`config.mk`:
```
export PLATFORM = asap7
export DESIGN_NAME = ws2812_frame_sched
export DESIGN_NICKNAME = d
export VERILOG_FILES = /design/src/rtl/ws2812_frame_sched.sv
export SDC_FILE = /design/constraint.sdc
export NUM_CORES = 1
export LEC_CHECK = 0
export ABC_AREA = 1
export BUFFER_PORTS_ARGS = -buffer_cell BUFx2_ASAP7_75t_R
export CORE_AREA = 1 1 10.1 10.3
export CORNER = BC
export DETAILED_ROUTE_END_ITERATION = 10
export DIE_AREA = 0 0 11.1 11.3
export PLACE_DENSITY = 0.9
export SLEW_MARGIN = 20
export SYNTH_ARGS = -nofsm -noshare
export SYNTH_HDL_FRONTEND = slang
export SYNTH_SLANG_ARGS = --single-unit
export TNS_END_PERCENT = 1
```
`constraint.sdc`:
```
# times in ps, capacitances in fF
create_clock -name clk -period 550 [get_ports clk]
set_input_delay 27.5 -clock clk [delete_from_list [all_inputs] [get_ports clk]]
set_output_delay 27.5 -clock clk [all_outputs]
set_load 2 [all_outputs]
```
`src/rtl/ws2812_frame_sched.sv`:
```
// Frame scheduler for the WS2812 strip: walks pixels through the color generator,
// hands GRB words to the serializer, then enforces latch gap and optional frame pacing.
module ws2812_frame_sched #(
    parameter int NUM_PIXELS   = 48,
    parameter int PX_W         = 6,
    parameter int LATCH_CYCLES = 8000,
    parameter int FRAME_PERIOD = 0
) (
    input  logic            clk,
    input  logic            rst_n,
    input  logic            enable,
    input  logic [23:0]     color_in,
    input  logic            tx_ready,
    input  logic            tx_busy,
    output logic [PX_W-1:0] px_num,
    output logic [7:0]      phase,
    output logic [23:0]     tx_data,
    output logic            tx_valid,
    output logic            frame_start,
    output logic            frame_done,
    output logic            busy
);

    localparam int LW = $clog2(LATCH_CYCLES + 1);
    localparam logic [PX_W-1:0] LAST_PX  = PX_W'(NUM_PIXELS - 1);
    localparam logic [LW-1:0]   LAST_LAT = LW'(LATCH_CYCLES - 1);
    localparam logic [31:0]     PACE_TC  = (FRAME_PERIOD == 0) ? 32'd0 : 32'(FRAME_PERIOD - 1);

    typedef enum logic [2:0] {IDLE, FETCH, SEND, DRAIN, LATCH, PACE} state_t;

    state_t          state_q, state_d;
    logic [PX_W-1:0] px_q, px_d;
    logic [7:0]      phase_q, phase_d;
    logic [23:0]     data_q, data_d;
    logic            valid_q, valid_d;
    logic            fstart_q, fstart_d;
    logic            fdone_q, fdone_d;
    logic [LW-1:0]   lat_q, lat_d;
    logic [31:0]     fcnt_q, fcnt_d;
    logic            drain_wait_q, drain_wait_d;
    logic            pace_done;

    assign pace_done = (FRAME_PERIOD == 0) || (fcnt_q >= PACE_TC);

    always_comb begin
        state_d      = state_q;
        px_d         = px_q;
        phase_d      = phase_q;
        data_d       = data_q;
        valid_d      = valid_q;
        fstart_d     = 1'b0;
        fdone_d      = 1'b0;
        lat_d        = lat_q;
        drain_wait_d = drain_wait_q;
        fcnt_d       = (fcnt_q == 32'hFFFF_FFFF) ? fcnt_q : fcnt_q + 32'd1;

        case (state_q)
            IDLE: begin
                px_d   = '0;
                fcnt_d = '0;
                if (enable) begin
                    state_d  = FETCH;
                    fstart_d = 1'b1;
                end
            end
            FETCH: begin
                data_d  = color_in;
                valid_d = 1'b1;
                state_d = SEND;
            end
            SEND: begin
                if (valid_q && tx_ready) begin
                    valid_d = 1'b0;
                    if (px_q == LAST_PX) begin
                        px_d         = '0;
                        drain_wait_d = 1'b1;
                        state_d      = DRAIN;
                    end else begin
                        px_d    = px_q + PX_W'(1);
                        state_d = FETCH;
                    end
                end
            end
            DRAIN: begin
                // First DRAIN cycle is skipped: the serializer may raise busy one cycle late.
                drain_wait_d = 1'b0;
                if (!drain_wait_q && !tx_busy) begin
                    lat_d   = '0;
                    state_d = LATCH;
                end
            end
            LATCH: begin
                if (lat_q == LAST_LAT) begin
                    fdone_d = 1'b1;
                    phase_d = phase_q + 8'd1;
                    state_d = PACE;
                end else begin
                    lat_d = lat_q + LW'(1);
                end
            end
            PACE: begin
                if (pace_done) begin
                    if (enable) begin
                        px_d     = '0;
                        fstart_d = 1'b1;
                        fcnt_d   = '0;
                        state_d  = FETCH;
                    end else begin
                        state_d = IDLE;
                    end
                end
            end
            default: state_d = IDLE;
        endcase
    end

    always_ff @(posedge clk or negedge rst_n) begin
        if (!rst_n) begin
            state_q      <= IDLE;
            px_q         <= '0;
            phase_q      <= '0;
            data_q       <= '0;
            valid_q      <= 1'b0;
            fstart_q     <= 1'b0;
            fdone_q      <= 1'b0;
            lat_q        <= '0;
            fcnt_q       <= '0;
            drain_wait_q <= 1'b0;
        end else begin
            state_q      <= state_d;
            px_q         <= px_d;
            phase_q      <= phase_d;
            data_q       <= data_d;
            valid_q      <= valid_d;
            fstart_q     <= fstart_d;
            fdone_q      <= fdone_d;
            lat_q        <= lat_d;
            fcnt_q       <= fcnt_d;
            drain_wait_q <= drain_wait_d;
        end
    end

    assign px_num      = px_q;
    assign phase       = phase_q;
    assign tx_data     = data_q;
    assign tx_valid    = valid_q;
    assign frame_start = fstart_q;
    assign frame_done  = fdone_q;
    assign busy        = (state_q != IDLE);

endmodule

```
==> results of run 1 <==
## how the worst max path moves through the flow
stage                to       start  cells after the start  slack (ps)
2_1_floorplan  lat_q[0]  state_q[2]                      7         356
6_report       lat_q[0]  state_q[2]                      6         243
3_5_place_dp   lat_q[6]  state_q[2]                      6         251
5_1_grt        lat_q[0]  state_q[2]                      6         236
3_3_place_gp   lat_q[7]  state_q[2]                      6         259
4_1_cts        lat_q[0]  state_q[2]                      6         247
## tightest hold or removal path, cell delays in order
cell and delay, ps:
BUFx2 10, AND3x1 11, AO21x1 13
## flip-flops by register name, indices dropped and copies added, names as in the netlist
name / cells
phase: 8
lat_q: 13
frame_done: 1
tx_valid: 1
state_q: 3
drain_wait_q: 1
tx_data: 24
px_num: 6
frame_start: 1
## power by group through the flow
stage | logic (mW) | clock network, mW | registers [mW]
detailed placement | 0.361 | 0 | 0.259
floorplan | 0.312 | 0 | 0.241
global placement | 0.356 | 0 | 0.258
finish | 0.365 | 0.0956 | 0.255
global route | 0.380 | 0.102 | 0.258
CTS | 0.364 | 0.0965 | 0.255
## cell type report
cell class              instances  area [um^2]
tie cells                      58         2.54
well taps                      68         1.98
clock buffers                  10        0.729
inverters                      67         3.11
repair buffers                 81         5.90
fillers                       425         24.4
multi-input cells             218         22.2
clock inverters                 6        0.510
flip-flops and latches         58         22.0
## cells by family (layout without fill, tap and decap cells)
logic type | Yosys count | count (layout) | share of synthesized area [%]
DFF | 58 | 58 | 45.6
and+or+nand+nor | 135 | 135 | 26.5
AOI/OAI and AO/OA | 70 | 70 | 15.1
buffers and inverters | 78 | 164 | 8.32
other | 1 | 58 | 0.0907
xor gates and xnor gates | 13 | 13 | 4.36
## metal layers
metal / vias to the layer above / GRT usage (%)
M1: 1322 / -
M2: 1819 / 19.5
M3: 235 / 16.0
M4: 50 / 2.16
M5: 0 / 3.65
M6: 0 / 0
M7: - / 0
## placed cells by master, fill, tap and decap left out, types with 2 or more instances in the layout
| master | instances |
|---|---|
| NOR2x1 | 33 |
| AOI21x1 | 5 |
| TIEHIx1 | 58 |
| AND2x2 | 10 |
| BUFx2 | 91 |
| NAND2x2 | 4 |
| NOR3x1 | 2 |
| OR3x1 | 2 |
| OAI21x1 | 26 |
| AND3x1 | 32 |
| INVx2 | 3 |
| AO21x1 | 30 |
| INVx4 | 4 |
| INVx3 | 3 |
| DFFASRHQNx1 | 58 |
| NOR2x2 | 5 |
| XOR2x2 | 11 |
| INVx5 | 2 |
| INVx1 | 61 |
| NAND3x1 | 2 |
| OA21x2 | 7 |
| NAND2x1 | 42 |
## repair_timing
action	CTS	global route
setup buffers	0	0
hold buffers	4	7
endpoints found under the hold margin	4	7
==> results.sh, run 1 <==
export IMPL_hold_worst_slack_ps=2.15
export IMPL_crit_path_max_fanout=30
export IMPL_htreeDepth=3
export IMPL_dp_cells=539
export IMPL_post_dp_hpwl_um=628
export IMPL_grt_start_max_net_pins=59
export IMPL_drive_above_1_share_pct=28.5
export IMPL_wl_m3_um=392
export IMPL_arrival_ps=338
export IMPL_cts_sinks=58
export IMPL_die_w_um=11.1
export IMPL_yosysTopAreaCellShare_pct=45.6
export IMPL_internal_power_uw=392
export IMPL_yosys_area_top_type="DFFASRHQNx1"
export IMPL_grt_ovfl_total=0
export IMPL_path_cells="INVx2 -> AND3x1 -> INVx1 -> OAI21x1 -> INVx4 -> OAI21x1"
export IMPL_asyncSetResetFlopFracSynth_pct=100
export IMPL_clock_skew_ps=4.79
export IMPL_synthTopCellsByCount="INVx1 (61), DFFASRHQNx1 (58), NAND2x1 (42)"
export IMPL_slowest_stage="DFFASRHQNx1"
export IMPL_placement_io_buffers=70
export IMPL_num_vias=3426
export IMPL_reg2reg_depth=6
export IMPL_track_usage_pct=8.36
export IMPL_slew_viol_final=0
export IMPL_avgSynthCellArea_um2=0.136
export IMPL_post_drt_via_cell_ratio=6.05
export IMPL_nets=522
export IMPL_start_util_pct=57.9
export IMPL_r2r_end="lat_q[0]"
export IMPL_highest_signal_layer="M5"
export IMPL_yosys_cell_count_top_type="INVx1"
export IMPL_hold_end="tx_data[7]"
export IMPL_die_area_um2=125
export IMPL_clock_power_share_pct=13.4
export IMPL_route_m4_wl_um=88
export IMPL_r2r_start="state_q[2]"
export IMPL_yosysSeqAreaShare_pct=45.6
export IMPL_antenna_left=0
export IMPL_drc=0
export IMPL_power_density_nw_per_um2=12100
export IMPL_synth_seq_cells=58
export IMPL_stdcell_count=566
export IMPL_crit_top_cell="OAI21x1"
export IMPL_core_um2=83.3
export IMPL_antennaDiodeCount=0
export IMPL_yosysUniqueCellTypes=31
export IMPL_pwr_share_seq_pct=35.7
export IMPL_combPwrFrac_pct=51.0
export IMPL_io_pins=71
export IMPL_wl_m2_um=303
export IMPL_maxSlewHeadroom_pct=39.2
export IMPL_min_path_cells=3
export IMPL_clk_latency_ps=46
export IMPL_min_period_over_period_pct=55.9
export IMPL_grt_first_pass_wirelength_um=1370
export IMPL_placed_area_um2=56.9
export IMPL_finalSetupTns_ps=0
export IMPL_ir_drop_mv=4.22
export IMPL_cts_resized_gates=0
export IMPL_firstDrtPassIters=4
export IMPL_layout_setup_ws_ps=243
export IMPL_critPathMaxStageDelay_ps=108
export IMPL_netlist_area_um2=48.2
export IMPL_setup_violations=0
export IMPL_areaGrowthSynthToFinish_pct=22.2
export IMPL_reg2reg_slack_ps=243
export IMPL_root_buffer="BUFx2"
export IMPL_path_clk_slew_ps=24
export IMPL_synthFlopType="DFFASRHQNx1"
export IMPL_finalWeightedCongestion=0.542
export IMPL_p_sw_share_pct=45.3
export IMPL_path_class="reg -> reg"
export IMPL_critPathCaptureType="register"
export IMPL_final_cell_area_um2=58.9
export IMPL_p_switching_uw=324
export IMPL_worst_pin_slew_ps=194
export IMPL_p_leak_nw=28.0
export IMPL_fp_dieH_um=11.3
export IMPL_worstPathRequired_ps=581
export IMPL_final_util_pct=70.7
export IMPL_path_buf_inv=3
export IMPL_status="complete, no violations"
export IMPL_wl_per_cell_um=1.46
export IMPL_finalPower_uw=716
export IMPL_maxCapViolCount=0
export IMPL_hold_path_class="in -> reg"
export IMPL_drt_iter0_drc=27
export IMPL_placement_rows=34
export IMPL_syn_inst=355
export IMPL_cts_made_buffers=9
export IMPL_grt_pass1_vias=3133
export IMPL_cts_tree="done"
export IMPL_synth_warnings=1
export IMPL_hold_viol=0
export IMPL_synth_top_cells_by_area="DFFASRHQNx1 (46%), NAND2x1 (7.6%), OAI21x1 (6.3%)"
export IMPL_place_ws_ps=251
export IMPL_clock_path_buffers=2
export IMPL_min_from="color_in[7]"
export IMPL_fin_crit_ps=307
export IMPL_cp_top_family="flip-flops"
export IMPL_routed_wl_um=827
export IMPL_max_freq_ghz=3.25
export IMPL_rsz0062_at_grt="false"
export IMPL_worst_setup_path_start_kind="register"
Power figures use the tool's default switching activity.
==> run 2, diff against run 1 <==
--- a/config.mk
+++ b/config.mk
@@ -7,11 +7,11 @@
 export LEC_CHECK = 0
 export ABC_AREA = 1
 export BUFFER_PORTS_ARGS = -buffer_cell BUFx2_ASAP7_75t_R
-export CORE_AREA = 1 1 10.1 10.3
+export CORE_AREA = 1 1 10.9 11.1
 export CORNER = BC
 export DETAILED_ROUTE_END_ITERATION = 10
-export DIE_AREA = 0 0 11.1 11.3
-export PLACE_DENSITY = 0.9
+export DIE_AREA = 0 0 11.9 12.1
+export PLACE_DENSITY = 0.82
 export SLEW_MARGIN = 20
 export SYNTH_ARGS = -nofsm -noshare
 export SYNTH_HDL_FRONTEND = slang
==> constraint.sdc (replaced) <==
# times in ps, capacitances in fF
create_clock -name clk -period 280 [get_ports clk]
set_input_delay 14 -clock clk [delete_from_list [all_inputs] [get_ports clk]]
set_output_delay 14 -clock clk [all_outputs]
set_load 2 [all_outputs]
==> run 2 against run 1 <==
Sequential share of layout area shrank 1.2 points. Non-clock buffer count grew 24. Power grew 98%. Register-to-register slack lost 210 ps. Worst hold slack gained 0.69 ps. First-iteration DRC count grew to 2.9 times the previous value. Cell count grew 4.6%. Setup slack lost 210 ps. Sequential power grew 89%. Count of clock-buffer cells in the layout grew 2. Critical path depth is the same. Core utilization shrank 8.8 points.
==> results.sh, run 2 (synthesized netlist as in run 1, its figures left out) <==
export IMPL_status="complete, no violations"
export IMPL_finalSetupTns_ps=0
export IMPL_layout_common_cells="BUFx2 (112), INVx1 (61), DFFASRHQNx1 (58), TIEHIx1 (58), NAND2x1 (42)"
export IMPL_post_dp_hpwl_um=634
export IMPL_setup_violations=0
export IMPL_worst_setup_path_start_kind="register"
export IMPL_track_usage_pct=7.74
export IMPL_clock_path_buffers=2
export IMPL_path_class="reg -> reg"
export IMPL_grt_pass1_vias=3312
export IMPL_slew_viol_final=0
export IMPL_hold_worst_slack_ps=2.83
export IMPL_max_freq_ghz=4.08
export IMPL_cts_resized_gates=0
export IMPL_finalPower_mw=1.42
export IMPL_core_um2=98.2
export IMPL_cts_made_buffers=9
export IMPL_die_w_um=11.9
export IMPL_post_drt_via_cell_ratio=5.84
export IMPL_place_ws_ps=39.8
export IMPL_crit_path_max_fanout=8
export IMPL_areaGrowthSynthToFinish_pct=26.2
export IMPL_drc=0
export IMPL_final_common_cell="BUFx2"
export IMPL_drt_iter0_drc=79
export IMPL_dp_cells=547
export IMPL_drive_above_1_share_pct=31.3
export IMPL_ir_drop_mv=8.87
export IMPL_antennaDiodeCount=0
export IMPL_final_cell_area_um2=60.8
export IMPL_p_leak_nw=29.1
export IMPL_placement_rows=37
export IMPL_antenna_left=0
export IMPL_clk_latency_ps=44
export IMPL_routed_wl_um=873
export IMPL_largest_reg_flops=24
export IMPL_worstPathRequired_ps=310
export IMPL_power_density_nw_per_um2=23300
export IMPL_htreeDepth=3
export IMPL_worst_pin_slew_ps=189
export IMPL_grt_first_pass_wirelength_um=1440
export IMPL_die_area_um2=144
export IMPL_maxCapViolCount=0
export IMPL_path_clk_slew_ps=20
export IMPL_grt_start_max_net_pins=59
export IMPL_hold_path_class="in -> reg"
export IMPL_start_util_pct=49.1
export IMPL_critPathCaptureType="register"
export IMPL_cts_sinks=58
export IMPL_num_vias=3459
export IMPL_placed_area_um2=57.2
export IMPL_placement_io_buffers=70
export IMPL_grt_ovfl_total=0
export IMPL_nets=546
export IMPL_fin_crit_ps=245
export IMPL_arrival_ps=275
export IMPL_hold_viol=0
export IMPL_layout_setup_ws_ps=35.1
export IMPL_root_buffer="BUFx2"
export IMPL_firstDrtPassIters=3
export IMPL_clock_skew_ps=3.28
export IMPL_rsz0062_at_grt="false"
export IMPL_io_pins=71
export IMPL_fp_dieH_um=12.1
export IMPL_cts_tree="done"
export IMPL_stdcell_count=592
export IMPL_finalWeightedCongestion=0.528
export IMPL_final_util_pct=61.9
export IMPL_min_period_over_period_pct=87.5
export IMPL_wl_per_cell_um=1.47
export IMPL_maxSlewHeadroom_pct=40.8
[run 2: cell type report]
class | instances | area, um^2
clock buffers | 12 | 1.18
fillers | 500 | 37.4
inverters | 67 | 3.11
multi-input cells | 218 | 22.2
flip-flops and latches | 58 | 22.0
well taps | 74 | 2.16
tie cells | 58 | 2.54
repair buffers | 105 | 7.68
[run 2: final timing paths]
| kind | slack, ps | end | depth (start not counted) | startpoint |
|---|---|---|---|---|
| max | 35 | lat_q[6] | 6 | state_q[2] |
| min | 3 | tx_data[20] | 4 | color_in[20] |
| max reg2reg | 35 | lat_q[6] | 6 | state_q[2] |
| min reg2reg | 41 | drain_wait_q | 1 | drain_wait_q |
| max in group asynchronous | 236 | tx_data[7] | 1 | rst_n |
| min in group asynchronous | 5 | px_num[0] | 1 | rst_n |
[run 2: worst max-delay path: stages, from the launching register on]
cell	delay, ps
DFFASRHQNx1	62
INVx2	20
AND3x1	47
INVx1	28
OAI21x1	42
INVx4	17
OAI21x1	12
[run 2: power breakdown]
| group | switching (mW) | internal (mW) | leakage (nW) |
|---|---|---|---|
| sequential | 0.0742 | 0.408 | 6.26 |
| combinational | 0.437 | 0.308 | 22.0 |
| clock | 0.101 | 0.0903 | 0.848 |
[run 2: repair_timing]
item / in CTS / in global routing
setup buffers: 0 / 0
endpoints found under the hold margin: 28 / 5
endpoints found under the setup margin: 0 / 0
hold buffers: 28 / 5
[run 2: routing by layer]
| metal | share of wire [%] | track usage, % | wire length (um) |
|---|---|---|---|
| M2 | 34 | 16.7 | 299 |
| M3 | 50 | 15.6 | 440 |
| M4 | 9.9 | 1.85 | 86 |
| M5 | 5.2 | 4.04 | 45 |
| M6 | 0.23 | 0 | 2 |
| M7 | 0 | 0 | 0 |
==> run 3, diff against run 2 <==
--- a/config.mk
+++ b/config.mk
@@ -7,10 +7,10 @@
 export LEC_CHECK = 0
 export ABC_AREA = 1
 export BUFFER_PORTS_ARGS = -buffer_cell BUFx2_ASAP7_75t_R
-export CORE_AREA = 1 1 10.9 11.1
+export CORE_AREA = 2.5 2.5 12.4 12.6
 export CORNER = BC
 export DETAILED_ROUTE_END_ITERATION = 10
-export DIE_AREA = 0 0 11.9 12.1
+export DIE_AREA = 0 0 14.9 15.1
 export PLACE_DENSITY = 0.82
 export SLEW_MARGIN = 20
 export SYNTH_ARGS = -nofsm -noshare
==> run 3 against run 2 <==
The run now ends with hold timing unresolved. Combinational power increased by 2%. Cell count increased by 3.0%. Count of clock-buffer cells in the layout increased by 1. Critical path type unchanged. Largest power group unchanged.
==> results.sh, run 3 (synthesized netlist as in run 1, its figures left out) <==
export IMPL_antenna_left=0
export IMPL_cts_tree="done"
export IMPL_combPwrFrac_pct=51.3
export IMPL_p_leak_nw=30.2
export IMPL_core_um2=95.5
export IMPL_wl_per_cell_um=1.77
export IMPL_layout_common_cells="BUFx2 (129), INVx1 (61), DFFASRHQNx1 (58), TIEHIx1 (58), NAND2x1 (42)"
export IMPL_final_common_cell="BUFx2"
export IMPL_cp_top_family="buffers and inverters"
export IMPL_clock_power_share_pct=16.0
export IMPL_max_freq_ghz=4.12
export IMPL_drc=0
export IMPL_track_usage_pct=5.57
export IMPL_placement_io_buffers=70
export IMPL_worst_setup_path_start_kind="register"
export IMPL_post_dp_hpwl_um=769
export IMPL_finalSetupTns_ps=0
export IMPL_power_density_nw_per_um2=23800
export IMPL_clock_skew_ps=4.51
export IMPL_critPathCaptureType="register"
export IMPL_worst_pin_slew_ps=201
export IMPL_reg2reg_depth=6
export IMPL_largest_reg_flops=24
export IMPL_ir_drop_mv=8.37
export IMPL_p_sw_share_pct=43.5
export IMPL_place_ws_ps=41.0
export IMPL_placement_rows=36
export IMPL_multi_input_area_um2=22.2
export IMPL_hold_viol=3
export IMPL_hold_worst_slack_ps=-3.85
export IMPL_io_pins=71
export IMPL_cts_resized_gates=0
export IMPL_fp_dieH_um=15.1
export IMPL_final_seq_area_um2=22.0
export IMPL_grt_first_pass_wirelength_um=1660
export IMPL_drive_above_1_share_pct=33.8
export IMPL_drt_iter0_drc=47
export IMPL_violations="hold timing"
export IMPL_num_vias=3581
export IMPL_p_switching_uw=645
export IMPL_clock_path_buffers=2
export IMPL_path_class="reg -> reg"
export IMPL_start_util_pct=50.5
export IMPL_cts_sinks=58
export IMPL_hold_path_class="in -> async"
export IMPL_path_buf_inv=3
export IMPL_finalWeightedCongestion=0.545
export IMPL_path_clk_slew_ps=24
export IMPL_path_cells="INVx2 -> AND3x1 -> INVx1 -> OAI21x1 -> INVx4 -> OAI21x1"
export IMPL_cts_setup_buffers=0
export IMPL_arrival_ps=274
export IMPL_grt_pass1_vias=3346
export IMPL_critPathMaxStageDelay_ps=62
export IMPL_dp_cells=545
export IMPL_internal_power_uw=836
export IMPL_crit_top_cell="OAI21x1"
export IMPL_post_drt_via_cell_ratio=5.87
export IMPL_finalPower_mw=1.48
export IMPL_cts_made_buffers=9
export IMPL_pwr_share_seq_pct=32.7
export IMPL_maxSlewHeadroom_pct=37.2
export IMPL_crit_path_max_fanout=8
export IMPL_reg2reg_slack_ps=37
export IMPL_rsz0062_at_grt="false"
export IMPL_die_area_um2=225
export IMPL_fillerInstances=452
export IMPL_worstPathRequired_ps=312
export IMPL_min_period_over_period_pct=86.7
export IMPL_grt_start_max_net_pins=59
export IMPL_r2r_start="state_q[2]"
export IMPL_areaGrowthSynthToFinish_pct=29.3
export IMPL_die_w_um=14.9
export IMPL_layout_setup_ws_ps=37.3
export IMPL_clk_latency_ps=46
export IMPL_stdcell_count=610
export IMPL_grt_ovfl_total=0
export IMPL_root_buffer="BUFx2"
export IMPL_fin_crit_ps=243
export IMPL_routed_wl_um=1080
export IMPL_nets=562
export IMPL_slowest_stage="DFFASRHQNx1"
export IMPL_status="complete, but fails checks"
export IMPL_setup_violations=0
export IMPL_maxCapViolCount=0
export IMPL_slew_viol_final=0
export IMPL_antennaDiodeCount=0
export IMPL_htreeDepth=3
export IMPL_firstDrtPassIters=4
export IMPL_r2r_end="lat_q[6]"
run 3: how the worst max path moves through the flow:
stage,from,end,depth (start not counted)
floorplan,state_q[2],lat_q[0],7
global placement,state_q[2],lat_q[7],6
detailed placement,state_q[2],lat_q[6],6
CTS,state_q[2],lat_q[0],6
global route,state_q[2],lat_q[7],6
finish,state_q[2],lat_q[6],6
run 3: cell type report:
cell class / count / share of cell area [%]
tie: 58 / 4.07
tap: 72 / 3.37
timing repair buffer: 121 / 14.2
sequential: 58 / 35.3
clock buffer: 13 / 2.20
clock inverter: 3 / 0.374
multi-input combinational: 218 / 35.5
inverter: 67 / 4.98
run 3: metrics by stage:
step	cell area, um^2	util [%]
2_1_floorplan	50.7	-
3_3_place_gp	57.2	59.8
3_5_place_dp	57.2	59.8
4_1_cts	61.3	64.2
5_1_grt	62.3	65.3
6_report	62.3	65.3
run 3: what timing repair did:
action | CTS | global route
endpoints found under the setup margin | 0 | 0
endpoints found under the hold margin | 28 | 14
hold buffers | 35 | 14
run 3: worst reg2reg max path, stage delays in order (launching register included):
cell and delay [ps]:
DFFASRHQNx1 62, INVx2 19, AND3x1 47, INVx1 29, OAI21x1 43, INVx4 18, OAI21x1 12
run 3: power groups by stage:
stage	logic (mW)	registers, mW	clock network (mW)
3_5_place_dp	0.742	0.492	0
3_3_place_gp	0.734	0.489	0
5_1_grt	0.799	0.491	0.249
6_report	0.759	0.485	0.237
4_1_cts	0.756	0.484	0.237
2_1_floorplan	0.612	0.473	0
run 3: per-layer routing:
| layer | vias to the layer above | wire length (um) | GRT usage [%] |
|---|---|---|---|
| M1 | 1402 | - | - |
| M2 | 1893 | 383 | 12.3 |
| M3 | 239 | 550 | 10.9 |
| M4 | 47 | 94 | 1.55 |
| M5 | 0 | 52 | 2.37 |
| M6 | 0 | 0 | 0 |
| M7 | - | 0 | 0 |
